## config.mk

```make
export PLATFORM = asap7
export DESIGN_NAME = branch_perf_monitor
export DESIGN_NICKNAME = d
export VERILOG_FILES = /design/src/rtl/perf_pkg.sv /design/src/rtl/perf_counter.sv /design/src/rtl/branch_perf_monitor.sv
export SDC_FILE = /design/constraint.sdc
export NUM_CORES = 1
export LEC_CHECK = 0
export BUFFER_PORTS_ARGS = -buffer_cell BUFx3_ASAP7_75t_R
export CAP_MARGIN = 0
export CORE_UTILIZATION = 50
export CORNER = TC
export DETAILED_ROUTE_END_ITERATION = 10
export HOLD_SLACK_MARGIN = 15.0
export PLACE_DENSITY = 0.68
export SYNTH_ARGS = -nofsm -noshare
export SYNTH_HDL_FRONTEND = slang
export SYNTH_HIERARCHICAL = 1
export SYNTH_MINIMUM_KEEP_SIZE = 0
export SYNTH_SLANG_ARGS = --single-unit
```

## constraint.sdc

```tcl
# times in ps, capacitances in fF
create_clock -name clk -period 770 [get_ports clk]
set_input_delay 77 -clock clk [delete_from_list [all_inputs] [get_ports clk]]
set_output_delay 77 -clock clk [all_outputs]
set_load 5 [all_outputs]
```

## src/rtl/perf_pkg.sv

```systemverilog
// Shared definitions for the branch performance monitor.
//   perf_state_e : run/halt state of the monitor FSM
//   DEF_*        : default widths used by the top and counter modules
//   CYC_*_SEL    : readout index offsets for the cycle-counter snapshot,
//                  counted past the last event index (index = NUM_EVT + offset)
//   sel_width()  : width of the readout index for a given event count
package perf_pkg;

  typedef enum logic {
    HALT = 1'b0,
    RUN  = 1'b1
  } perf_state_e;

  localparam int DEF_NUM_EVT = 2;
  localparam int DEF_CNT_W   = 32;
  localparam int DEF_CYC_W   = 64;

  localparam int CYC_LO_SEL  = 0;
  localparam int CYC_HI_SEL  = 1;

  function automatic int sel_width(input int num_evt);
    return $clog2(num_evt + 2);
  endfunction

endpackage

```

## src/rtl/perf_counter.sv

```systemverilog
// Single event counter with sticky overflow flag.
//   clk, rst_n : clock, asynchronous active-low reset
//   inc        : count one event this cycle
//   clr        : zero count and overflow flag (wins over inc)
//   count      : current count
//   ovf        : sticky overflow flag
// SATURATE=0 wraps all-ones -> 0 and flags on the wrap edge.
// SATURATE=1 holds at all-ones and flags on the edge that reaches it.
module perf_counter
  import perf_pkg::*;
#(
  parameter int W        = DEF_CNT_W,
  parameter bit SATURATE = 1'b0
) (
  input  logic         clk,
  input  logic         rst_n,
  input  logic         inc,
  input  logic         clr,
  output logic [W-1:0] count,
  output logic         ovf
);

  localparam logic [W-1:0] MAX = '1;

  logic [W-1:0] count_q, count_d;
  logic         ovf_q, ovf_d;

  always_comb begin
    count_d = count_q;
    ovf_d   = ovf_q;
    if (clr) begin
      count_d = '0;
      ovf_d   = 1'b0;
    end else if (inc) begin
      if (count_q == MAX) begin
        // At all-ones: saturating mode holds, wrapping mode rolls to 0.
        if (!SATURATE) count_d = '0;
        ovf_d = 1'b1;
      end else begin
        count_d = count_q + 1'b1;
        if (SATURATE && (count_q == (MAX - 1'b1))) ovf_d = 1'b1;
      end
    end
  end

  always_ff @(posedge clk or negedge rst_n) begin
    if (!rst_n) begin
      count_q <= '0;
      ovf_q   <= 1'b0;
    end else begin
      count_q <= count_d;
      ovf_q   <= ovf_d;
    end
  end

  assign count = count_q;
  assign ovf   = ovf_q;

endmodule

```

## src/rtl/branch_perf_monitor.sv

```systemverilog
// Branch performance monitor: counts mispredict events on committed
// branches plus run cycles, with snapshot bank and one-cycle readout.
//   clk, rst_n           : clock, asynchronous active-low reset
//   commit_i             : branch commit qualifier
//   evt_i[NUM_EVT]       : per-event pulses (counted only with commit_i)
//   start_i / stop_i     : HALT->RUN / RUN->HALT (stop wins)
//   clear_i              : zero live counters and overflow flags
//   snap_i               : copy live counters into the snapshot bank
//   rd_req_i, rd_sel_i   : readout request and snapshot index
//   rd_valid_o, rd_data_o: readout result, one cycle after the request
//   ovf_o[NUM_EVT]       : sticky overflow flags
//   running_o            : FSM is in RUN
module branch_perf_monitor
  import perf_pkg::*;
#(
  parameter int NUM_EVT   = DEF_NUM_EVT,
  parameter int CNT_W     = DEF_CNT_W,
  parameter int CYC_W     = DEF_CYC_W,
  parameter bit SATURATE  = 1'b0,
  parameter bit START_RUN = 1'b1
) (
  input  logic                                clk,
  input  logic                                rst_n,
  input  logic                                commit_i,
  input  logic [NUM_EVT-1:0]                  evt_i,
  input  logic                                start_i,
  input  logic                                stop_i,
  input  logic                                clear_i,
  input  logic                                snap_i,
  input  logic                                rd_req_i,
  input  logic [sel_width(NUM_EVT)-1:0]       rd_sel_i,
  output logic                                rd_valid_o,
  output logic [CNT_W-1:0]                    rd_data_o,
  output logic [NUM_EVT-1:0]                  ovf_o,
  output logic                                running_o
);

  localparam int          SEL_W     = sel_width(NUM_EVT);
  localparam perf_state_e RST_STATE = START_RUN ? RUN : HALT;

  perf_state_e state_q, state_d;

  logic [CYC_W-1:0] cyc_q, cyc_d;
  logic [CNT_W-1:0] evt_cnt    [NUM_EVT];
  logic [CNT_W-1:0] snap_evt_q [NUM_EVT];
  logic [CNT_W-1:0] snap_evt_d [NUM_EVT];
  logic [CYC_W-1:0] snap_cyc_q, snap_cyc_d;
  logic             rd_valid_q, rd_valid_d;
  logic [CNT_W-1:0] rd_data_q, rd_data_d;
  logic [CNT_W-1:0] sel_data;
  logic             run;

  // Run/halt FSM
  always_comb begin
    state_d = state_q;
    if (stop_i) begin
      state_d = HALT;
    end else if (start_i) begin
      state_d = RUN;
    end
  end

  always_ff @(posedge clk or negedge rst_n) begin
    if (!rst_n) state_q <= RST_STATE;
    else        state_q <= state_d;
  end

  assign run       = (state_q == RUN);
  assign running_o = run;

  // Event counters; clear suppresses any increment in the same cycle.
  for (genvar k = 0; k < NUM_EVT; k++) begin : gen_evt
    perf_counter #(
      .W        (CNT_W),
      .SATURATE (SATURATE)
    ) u_cnt (
      .clk   (clk),
      .rst_n (rst_n),
      .inc   (run && commit_i && evt_i[k] && !clear_i),
      .clr   (clear_i),
      .count (evt_cnt[k]),
      .ovf   (ovf_o[k])
    );
  end

  // Cycle counter always wraps.
  always_comb begin
    cyc_d = cyc_q;
    if (clear_i) begin
      cyc_d = '0;
    end else if (run) begin
      cyc_d = cyc_q + 1'b1;
    end
  end

  // Snapshot bank captures pre-edge live values.
  always_comb begin
    snap_cyc_d = snap_cyc_q;
    for (int k = 0; k < NUM_EVT; k++) begin
      snap_evt_d[k] = snap_evt_q[k];
    end
    if (snap_i) begin
      snap_cyc_d = cyc_q;
      for (int k = 0; k < NUM_EVT; k++) begin
        snap_evt_d[k] = evt_cnt[k];
      end
    end
  end

  // Readout mux reads the current snapshot, so a same-cycle snap is not seen.
  always_comb begin
    sel_data = '0;
    for (int k = 0; k < NUM_EVT; k++) begin
      if (rd_sel_i == SEL_W'(k)) sel_data = snap_evt_q[k];
    end
    if (rd_sel_i == SEL_W'(NUM_EVT + CYC_LO_SEL)) begin
      sel_data = CNT_W'(snap_cyc_q);
    end
    if (rd_sel_i == SEL_W'(NUM_EVT + CYC_HI_SEL)) begin
      sel_data = CNT_W'(snap_cyc_q >> CNT_W);
    end
  end

  always_comb begin
    rd_valid_d = rd_req_i;
    rd_data_d  = rd_req_i ? sel_data : '0;
  end

  always_ff @(posedge clk or negedge rst_n) begin
    if (!rst_n) begin
      cyc_q      <= '0;
      snap_cyc_q <= '0;
      for (int k = 0; k < NUM_EVT; k++) begin
        snap_evt_q[k] <= '0;
      end
      rd_valid_q <= 1'b0;
      rd_data_q  <= '0;
    end else begin
      cyc_q      <= cyc_d;
      snap_cyc_q <= snap_cyc_d;
      for (int k = 0; k < NUM_EVT; k++) begin
        snap_evt_q[k] <= snap_evt_d[k];
      end
      rd_valid_q <= rd_valid_d;
      rd_data_q  <= rd_data_d;
    end
  end

  assign rd_valid_o = rd_valid_q;
  assign rd_data_o  = rd_data_q;

endmodule

```

* Word-level counts from Yosys, hierarchy flattened
Cells that the tools add are included.
** Cells by class
- $add $sub $neg :: 3
- Eq/ne operators :: 5
- Multiplexer cells :: 21
- Reductions and logical operators :: 15
** Operator list (number)
- 2-to-1 mux 32 bit :: 11
- 2-to-1 mux 64 bit :: 2
- adder 32 x 1 -> 32 bit (second input constant) :: 2
- adder 64 x 1 -> 64 bit (second input constant) :: 1
- equality test 32 bit (second input constant) :: 2
- nonzero test 2 bit :: 6
- 2-to-1 mux 1 bit :: 8
- logical AND 1 bit :: 5
- equality test 2 bit (second input constant) :: 2
- AND reduction 2 bit :: 2
- equality test 2 x 1 -> 1 bit (second input constant) :: 1
- zero test 2 bit :: 1
- zero test 1 bit :: 1
** Word-level totals
- Register bits :: 292
- Input port bits :: 12
- Output and inout port bits :: 36
- Logic and storage cells :: 55

* Longest topological paths before layout
Gate-level depths: netlist of run 1.
- Depth in word-level cells :: 6
- Depth in mapped cells :: 11
- Depth with buffers taken out :: 8

* By module
Netlist of run 1, hierarchy kept.
** Modules (own cells, without submodules)
- branch_perf_monitor :: times used 1, cells an instance 1143, area each 166.431 µm², seq. area each 85.672 µm²
- perf_counter :: times used 2, cells an instance 193, area each 27.352 µm², seq. area each 12.510 µm²

* Worst setup path after synthesis of run 1
OpenSTA, ideal clock, no wires.
- Path type :: register to register
- Start point :: reg state_q (netlist: running_o)
- End point :: reg gen_evt[0].u_cnt.count_q[29]
- Library setup time :: 18.7 ps
- Data arrival time :: 390.9 ps
- Required time :: 751.3 ps
- Path slack :: 360.3 ps
- Stages on the path, launching flop included :: 12
- Path buffers :: 3
- Clock period less this slack :: 409.7 ps
- Cell sequence :: DFFASRHQNx1 > BUFx2 > INVx1 > AND3x1 > AND2x2 > INVx1 > BUFx3 > OR3x1 > BUFx2 > OR5x1 > XNOR2x2 > AND2x2
** Between the ends
- Cells in the longest elaborated chain, start to end :: 4
** Ends and longest elaborated chain
- from (decl) :: line branch_perf_monitor.sv:41 : perf_state_e state_q, state_d;
- from (signal assigned) :: line branch_perf_monitor.sv:65 : else state_q <= state_d;
- logical AND 1 bit (3 in a row) :: line branch_perf_monitor.sv:79 : .inc (run && commit_i && evt_i[k] && !clear_i),
- nonzero test 2 bit (no line)
- to (signal assigned) :: line perf_counter.sv:51 : count_q <= count_d;
- to (decl) :: line perf_counter.sv:25 : logic [W-1:0] count_q, count_d;
Every way passes these cells.
A chain may end at the register's enable or synchronous reset.

* Final worst setup path of run 1
- Start point :: reg state_q (netlist: running_o)
- End point :: reg gen_evt[0].u_cnt.ovf_q
** Between the ends
- Cells in the longest elaborated chain, start to end :: 5
** Ends and longest elaborated chain
- logical AND 1 bit (3 in a row) :: line branch_perf_monitor.sv:79
- nonzero test 2 bit (no line)
- AND reduction 2 bit (no line)
- to (signal assigned) :: line perf_counter.sv:52 : ovf_q <= ovf_d;
- to (decl) :: line perf_counter.sv:26 : logic ovf_q, ovf_d;
Every way passes these cells.

==> qor.csv, run 1 <==
metric;value;unit
hp-start;clear_i;
switchingPower;223.7;µW
diodes;0;
leakagePower;0.1646;µW
dp_hpwl;3.152;mm
p_total;737.6;µW
yosysMostFrequentCell;DFFASRHQNx1;
p_int;513.7;µW
grt_max_degree;135;
vias;14800;
pin_count;48;
drc_errors;0;
slew_headroom;24.63;%
min_to;gen_evt[1].u_cnt/ovf$_DFFE_PN0P_;
yosys_most_used_dff;DFFASRHQNx1;
finalSetupViolCount;0;
synthTopCellsByCount;DFFASRHQNx1 (292), INVx1 (225), NAND2x1 (148), OA21x2 (108), OR3x1 (85);
cts.clk_slew.worst_paths;15;ps
whs_path_depth;2;
place_congestion;0.6101;
r2r_cells;8;
worst_pin_slew;241.2;ps
fillerInstances;2369;
ys_types;33;
hp-class;input pin to register;
crit_chain;INVx1 > AND3x1 > AND2x2 > INVx1 > OR5x1 > OR5x1 > OR4x1 > AOI21x1;
rr_startpoint;running_o$_DFFE_PN1P_;
synth.cell_area;221.1;µm²
clock_latency;99;ps
vdd_drop_max;1492;µV
avgSynthCellArea;0.1446;µm²
clockBufferDepth;3;
status;finished, final reports clean;
worst_slack;321.2;ps
yosysTopAreaCell;DFFASRHQNx1;
totalWireLength;4.575;mm
switching_share;30.33;%
reg2reg_slack;321;ps
h-tree-depth;2;
finalCriticalPeriod;448.8;ps
setup_tns;0;ps
required;842;ps
end_kind;register;
drv_cap;0;
grt_use_total;10.43;%
place_ws;310.4;ps
sequentialPowerShare;38.8;%
crit_fanout;12;
min_period_over_period;58.29;%
dr.pass1.iters;4;
combPwrFrac;12.0;%
antenna_left;0;
synth_area_leaders;DFFASRHQNx1 (50%), NAND2x1 (5.9%), OA21x2 (5.0%);
die-area;530.4;µm²
syn_inst;1529;
final-max-slew-violation-count;0;
worstPathArrival;521;ps
skew;8.103;ps
die_w;23.03;µm
drive_gt1_share;23.61;%
clk_root_buffer_cell;BUFx4;
regArea;110.7;µm²
hold_viol_final;0;
max_stage_delay;106;ps
io_buffer_count;47;
coreArea;435.6;µm²
fp.dieH;23.03;µm
rows;77;
gr-total-overflow;0;
startpoint_type;register;
clock_power_share;49.2;%
start_util;50.77;%
p_per_area;2991;nW/µm²
cts_tree;done;
crit_type;register to register;
vias_per_cell;7.365;
worstReg2RegEnd;gen_evt[0].u_cnt/ovf$_DFFE_PN0P_;
grt_setup_unrepaired;no;
drt_iter0_drc;522;
crit_slowest_cell;DFFASRHQNx1;
fmax;2.228;GHz
grt_pass1_wl;7.164;mm
yosys_warnings;34;
ys_async_sr_fraction;100.0;%
cts_resized;0;
post_drt_wl_per_cell;2.277;µm
grt_pass1_vias;12980;
cts_buffers;37;
cts_sinks;292;
ys_ff_latch;292;
area_growth;11.51;%
final_nets;1847;
synth.top_cell.area_share;50.06;%
yosysSeqAreaShare;50.06;%
multi_input_area;94.14;µm²
worst max-delay path: cells and delay by family, from the launching register on:
kind	cells	cell delay (ps)
AO/OA/AOI/OAI	1	15
buffers and inverters	2	71
flip-flops	1	106
AND/OR/NAND/NOR	5	226
flip-flops by register name, indices dropped and copies added (netlist names):
register	flops
rd_data_o	32
cyc_q	64
gen_evt.u_cnt/count	64
gen_evt.u_cnt/ovf	2
snap_cyc_q	64
rd_valid_o	1
snap_evt_q	64
running_o	1
power by group through the flow:
stage / registers (µW) / logic (µW) / clock network (µW)
6_report: 286 / 88.5 / 363
4_1_cts: 286 / 87.4 / 366
3_5_place_dp: 293 / 86.5 / 0
5_1_grt: 287 / 93.9 / 382
3_3_place_gp: 292 / 86.0 / 0
2_1_floorplan: 292 / 66.1 / 0
worst max-delay path by stage:
stage / from / endpoint
finish: running_o$_DFFE_PN1P_ / gen_evt[0].u_cnt/ovf$_DFFE_PN0P_
global route: running_o$_DFFE_PN1P_ / gen_evt[0].u_cnt/ovf$_DFFE_PN0P_
CTS: running_o$_DFFE_PN1P_ / gen_evt[1].u_cnt/ovf$_DFFE_PN0P_
detailed placement: clear_i / gen_evt[1].u_cnt/ovf$_DFFE_PN0P_
global placement: clear_i / gen_evt[1].u_cnt/ovf$_DFFE_PN0P_
floorplan: running_o$_DFFE_PN1P_ / gen_evt[0].u_cnt/count[29]$_DFFE_PN0P_
layout by cell type, fill, tap and decap left out, drive strengths merged:
cell type and n:
DFFASRHQN 292, TIEHI 292, INV 228, NAND2 148, BUF 118, OA21 108
OR3 87, OR4 83, NOR2 80, OA211 79, AO21 69, AND2 49
XNOR2 42, AND3 40, OR2 39, OR5 30, OAI21 30, AOI211 13
AOI21 9, NOR3 6, XOR2 4, AOI221 3, AND5 2, AO211 2
OA31 1, AND4 1
layout make-up:
class	count	area share [%]
clock buffer	56	3.382
clock inverter	3	0.1064
inverter	225	3.997
multi-input combinational	925	38.18
sequential	292	44.89
tap	154	1.821
tie	292	5.180
timing repair buffer	62	2.442
cells by family (layout without fill, tap and decap cells):
kind of cell / Yosys count / count (layout) / synth area share [%]
AO/OA/AOI/OAI: 314 / 314 / 15.55
AND/OR/NAND/NOR: 565 / 565 / 23.59
other: 3 / 292 / 0.05934
buffers and inverters: 309 / 346 / 7.312
XOR/XNOR: 46 / 46 / 3.428
flip-flops: 292 / 292 / 50.06
routing by layer:
metal	GRT usage [%]	wire length, µm
M5	2.345	112
M6	0	0
M3	20.64	2252
M2	26.52	1763
M7	0	0
M4	1.874	446
metrics by stage:
step	area, µm²	std cells	hold WS, ps	utilization (%)
floorplan	233.8	1818	50.33	-
global placement	237.0	1941	58.90	54.40
detailed placement	237.0	1941	59.46	54.40
CTS	246.0	2006	16.92	56.47
global route	246.6	2009	19.14	56.61
finish	246.6	2009	24.83	56.61
repair_timing:
item,4_1_cts,5_1_grt
endpoints found under the hold margin,105,7
hold buffers,6,2
setup buffers,0,0
Note: power is estimated with default switching activity, not from simulation.
==> inputs of run 2 (changes only) <==
--- a/config.mk
+++ b/config.mk
@@ -5,6 +5,7 @@
 export SDC_FILE = /design/constraint.sdc
 export NUM_CORES = 1
 export LEC_CHECK = 0
+export ABC_AREA = 1
 export BUFFER_PORTS_ARGS = -buffer_cell BUFx3_ASAP7_75t_R
 export CAP_MARGIN = 0
 export CORE_UTILIZATION = 50
==> constraint.sdc (replaced) <==
# times in ps, capacitances in fF
create_clock -name clk -period 467 [get_ports clk]
set_input_delay 46.7 -clock clk [delete_from_list [all_inputs] [get_ports clk]]
set_output_delay 46.7 -clock clk [all_outputs]
set_load 5 [all_outputs]
==> qor.csv, run 2 <==
metric;value;unit
skew;11.93;ps
die-area;600.6;µm²
drv_cap;0;
grt_pass1_vias;14810;
sequentialPowerShare;39.2;%
crit_type;register to register;
synthTopCellsByCount;NOR2x1 (362), INVx1 (331), DFFASRHQNx1 (292), NAND2x1 (189), AO21x1 (144);
startpoint_type;register;
leakagePower;0.1797;µW
yosysTopAreaCell;DFFASRHQNx1;
end_kind;register;
layout.cells.most_common;NOR2x1;
ys_ff_latch;292;
grt_use_total;11.28;%
yosysSeqAreaShare;43.70;%
totalWireLength;5.575;mm
vdd_drop_max;2395;µV
antenna_left;0;
hold_viol_final;0;
clockBufferDepth;3;
worstPathArrival;404;ps
cts.clk_slew.worst_paths;17;ps
whs_path_depth;2;
synthSimpleGateAreaFrac;30.76;%
cts_sinks;292;
fmax;3.012;GHz
syn_inst;1897;
synth.top_cell.area_share;43.70;%
cts_buffers;18;
mostFrequentLayoutCells;NOR2x1 (362), INVx1 (331), DFFASRHQNx1 (292), TIEHIx1 (292), NAND2x1 (189);
synthAdderAreaFrac;0;%
die_w;24.51;µm
synth_compound_area_share;16.74;%
vias_per_cell;7.021;
r2r_cells;10;
drive_gt1_share;14.62;%
status;finished, final reports clean;
io_buffer_count;47;
clock_power_share;49.3;%
vias;16730;
rows;83;
grt_pass1_wl;8.465;mm
setup_tns;0;ps
max_stage_delay;76;ps
grt_max_degree;101;
yosysMostFrequentCell;NOR2x1;
slew_headroom;29.98;%
hp-class;input pin to register;
yosys_warnings;34;
h-tree-depth;1;
synth_comb_area_leader;simple AND/OR/NAND/NOR gates;
finalSetupViolCount;0;
post_drt_wl_per_cell;2.340;µm
coreArea;503.4;µm²
required;539;ps
avgSynthCellArea;0.1335;µm²
crit_fanout;15;
clk_root_buffer_cell;BUFx8;
switching_share;32.89;%
dr.pass1.iters;4;
yosys_most_used_dff;DFFASRHQNx1;
min_period_over_period;71.10;%
cts_tree;done;
ys_types;34;
worst_pin_slew;224.1;ps
placed_area;269.8;µm²
synth_xor_area_share;0;%
synth.cell_area;253.3;µm²
p_int;780.5;µW
drt_iter0_drc;450;
fp.dieH;24.51;µm
synth_area_leaders;DFFASRHQNx1 (44%), NOR2x1 (13%), NAND2x1 (6.5%);
diodes;0;
switchingPower;382.6;µW
ys_async_sr_fraction;100.0;%
finalCriticalPeriod;332.0;ps
pin_count;48;
combPwrFrac;11.5;%
crit_slowest_cell;DFFASRHQNx1;
gr-total-overflow;0;
start_util;50.32;%
drc_errors;0;
crit_chain;NOR2x1 > AND3x1 > BUFx3 > NOR2x2 > NOR2x2 > NAND2x2 > INVx1 > NAND2x1 > NAND2x1 > AND3x1;
final-max-slew-violation-count;0;
place_congestion;0.6054;
p_per_area;4179;nW/µm²
dp_hpwl;4.140;mm
grt_setup_unrepaired;no;
final_nets;2217;
area_growth;9.894;%
clock_latency;93;ps
finish.instance_area;278.4;µm²
[run 2: cell count changes in the layout (fill, tap and decap cells not counted), moves of 33 or more]
cell | previous run | this run
INVx1 | 224 | 331
OA21x2 | 108 | 71
AOI21x1 | 9 | 49
OR3x1 | 85 | 5
NOR2x2 | 0 | 48
NAND2x1 | 148 | 189
AO21x1 | 69 | 144
AO22x1 | 0 | 64
NOR2x1 | 80 | 362
OA211x2 | 79 | 5
OR2x2 | 37 | 4
OR4x1 | 81 | 1
[run 2: cell families after synthesis]
family | after synthesis
simple gates | 785
buf+inv | 420
compound gates | 397
flops | 292
other cells | 3
[run 2: power by group through the flow]
stage          combinational, µW  sequential, µW  clock [µW]
5_1_grt                      141             457         599
6_report                     134             456         574
3_5_place_dp                 130             467           0
3_3_place_gp                 129             467           0
4_1_cts                      133             457         578
2_1_floorplan                102             465           0
[run 2: layout make-up]
class / instances / area (µm²)
fillers: 2704 / 225.0
multi-input cells: 1182 / 120.3
flip-flops and latches: 292 / 110.7
inverters: 346 / 15.41
tie cells: 292 / 12.77
repair buffers: 73 / 6.969
clock buffers: 25 / 6.546
well taps: 166 / 4.841
clock inverters: 6 / 0.8165
[run 2: path summary, 6_finish.rpt]
check / start / endpoint / slack [ps]
worst max-delay path: running_o$_DFFE_PN1P_ / gen_evt[0].u_cnt/count[6]$_DFFE_PN0P_ / 135
worst min-delay path: snap_i / snap_cyc_q[46]$_DFFE_PN0P_ / 22
worst max register to register: running_o$_DFFE_PN1P_ / gen_evt[0].u_cnt/count[6]$_DFFE_PN0P_ / 135
worst min register to register: gen_evt[0].u_cnt/ovf$_DFFE_PN0P_ / gen_evt[0].u_cnt/ovf$_DFFE_PN0P_ / 64
max in group asynchronous: rst_n / gen_evt[0].u_cnt/count[13]$_DFFE_PN0P_ / 353
min in group asynchronous: rst_n / running_o$_DFFE_PN1P_ / 27
[run 2: worst max-delay path, delay by kind of cell, from the launching register on]
| family | cells | cell delay, ps |
|---|---|---|
| flip-flops | 1 | 76 |
| buffers and inverters | 2 | 56 |
| AND/OR/NAND/NOR | 8 | 174 |
[run 2: through the flow]
step / util, % / hold WS (ps) / power (µW) / worst slack (ps) / instances
4_1_cts: 55.30 / 17.79 / 1168 / 140.7 / 2382
5_1_grt: 55.30 / 20.05 / 1197 / 127.1 / 2382
3_5_place_dp: 53.60 / 62.93 / 596.7 / 136.4 / 2336
3_3_place_gp: 53.60 / 63.04 / 596.2 / 140.2 / 2336
2_1_floorplan: - / 20.03 / 567.6 / 187.2 / 2186
6_report: 55.30 / 21.61 / 1163 / 135.0 / 2382
[run 2: per-layer routing]
layer	global-route usage, %	vias up	wire, µm
M5	1.312	2	80
M7	0	-	1
M4	1.414	66	527
M3	23.20	917	2786
M6	0	2	0
M2	29.21	9554	2179
M1	-	6184	-
[run 2: repair_timing]
action                                 in CTS  in global routing
hold buffers                               15                  0
endpoints found under the hold margin     109                  0
setup buffers                               0                  0
==> inputs of run 3 (changes only) <==
==> constraint.sdc (replaced) <==
# times in ps, capacitances in fF
create_clock -name clk -period 310 [get_ports clk]
set_input_delay 31 -clock clk [delete_from_list [all_inputs] [get_ports clk]]
set_output_delay 31 -clock clk [all_outputs]
set_load 5 [all_outputs]
==> qor.csv, run 3 (synthesis results as in run 2) <==
metric;value;unit
status;finished, final reports clean;
cts_sinks;292;
dr.pass1.iters;4;
worst_pin_slew;243.0;ps
crit_type;register to register;
die-area;600.6;µm²
cts.clk_slew.worst_paths;18;ps
regArea;110.7;µm²
rows;83;
grt_setup_unrepaired;no;
vdd_drop_max;3728;µV
layout.cells.most_common;NOR2x1;
area_growth;11.74;%
multi_input_area;120.5;µm²
die_w;24.51;µm
dp_hpwl;4.239;mm
finalCriticalPeriod;298.4;ps
gr-total-overflow;0;
use_m2;28.05;%
min_period_over_period;96.26;%
grtUsagem3;23.77;%
grt_use_total;11.27;%
end_kind;register;
startpoint_type;register;
drc_errors;0;
place_congestion;0.5981;
grt_max_degree;57;
grt_pass1_vias;15470;
skew;10.31;ps
drt_iter0_drc;380;
rr_startpoint;cyc_q[3]$_DFFE_PN0P_;
antenna_left;0;
post_drt_wl_per_cell;2.280;µm
mostFrequentLayoutCells;NOR2x1 (360), INVx1 (331), DFFASRHQNx1 (292), TIEHIx1 (292), NAND2x1 (188);
pin_count;48;
required;376;ps
m4_usage;1.844;%
start_util;50.32;%
worstPathArrival;364;ps
reg2reg_slack;12;ps
worstReg2RegEnd;cyc_q[57]$_DFFE_PN0P_;
clock_latency;91;ps
cts_tree;done;
leakagePower;0.1875;µW
clk_root_buffer_cell;BUFx8;
totalWireLength;5.544;mm
final_nets;2268;
fillerInstances;2720;
hold_viol_final;0;
drive_gt1_share;16.68;%
p_per_area;6186;nW/µm²
drv_cap;0;
coreArea;503.4;µm²
vias_per_cell;6.921;
fp.dieH;24.51;µm
h-tree-depth;1;
setup_tns;0;ps
final-max-slew-violation-count;0;
fmax;3.351;GHz
grt.busiest_layer;M2;
cts_buffers;18;
place_ws;12.03;ps
hp-class;input pin to asynchronous set/reset pin;
finalSetupViolCount;0;
vias;16830;
diodes;0;
r2r_cells;8;
worst_slack;11.60;ps
slew_headroom;24.08;%
io_buffer_count;47;
clockBufferDepth;3;
crit_fanout;5;
grt_pass1_wl;8.510;mm
run 3: where the power goes:
part	switching (µW)	internal (µW)	total, µW
logic	149	65.5	214
clock network	415	435	850
registers	21.5	665	687
run 3: per-layer routing:
metal,part of all wire (%),up-vias,wire length [µm]
M7,0,-,0
M6,0,0,0
M5,1.4,0,79
M4,9.5,61,524
M3,51,957,2837
M2,38,9530,2102
M1,-,6285,-
run 3: worst max-delay path, cell delays in order (launching register included):
cell	delay (ps)
DFFASRHQNx1	69
NOR2x1	27
NAND2x1	17
NOR2x1	26
NAND2x1	32
NOR2x2	25
AND2x2	33
AOI21x1	16
AND2x2	25
run 3: repair_timing:
action / in CTS / in global routing
setup endpoints to repair: 0 / 11
hold buffers: 25 / 0
endpoints found under the hold margin: 322 / 0
resized for setup: 0 / 4
setup buffers: 0 / 9
run 3: area by class of cell:
| cell class | count | share of cell area [%] |
|---|---|---|
| Multi-Input combinational cell | 1182 | 42.58 |
| Sequential cell | 292 | 39.11 |
| Inverter | 346 | 5.445 |
| Tie cell | 292 | 4.512 |
| Timing Repair Buffer | 124 | 4.054 |
| Clock buffer | 23 | 2.189 |
| Tap cell | 166 | 1.710 |
| Clock inverter | 7 | 0.4018 |
run 3: per-stage QoR:
step	instance area [µm²]	hold WS (ps)	util (%)	power, µW	instances
floorplan	266.0	4.332	-	855.0	2186
global placement	272.9	46.31	54.21	908.4	2368
detailed placement	272.9	45.64	54.21	909.3	2368
CTS	282.1	18.28	56.03	1757	2423
global route	283.0	16.70	56.22	1804	2432
finish	283.0	14.50	56.22	1751	2432
run 3: worst max-delay path by stage:
stage	start	end	slack, ps	cells after the start
after CTS	cyc_q[16]$_DFFE_PN0P_	cyc_q[57]$_DFFE_PN0P_	4	8
final	cyc_q[3]$_DFFE_PN0P_	cyc_q[57]$_DFFE_PN0P_	12	8
after global placement	cyc_q[16]$_DFFE_PN0P_	cyc_q[57]$_DFFE_PN0P_	17	8
after global routing	cyc_q[3]$_DFFE_PN0P_	cyc_q[57]$_DFFE_PN0P_	2	8
after floorplan	running_o$_DFFE_PN1P_	gen_evt[0].u_cnt/count[19]$_DFFE_PN0P_	30	8
after detailed placement	cyc_q[16]$_DFFE_PN0P_	cyc_q[42]$_DFFE_PN0P_	12	8
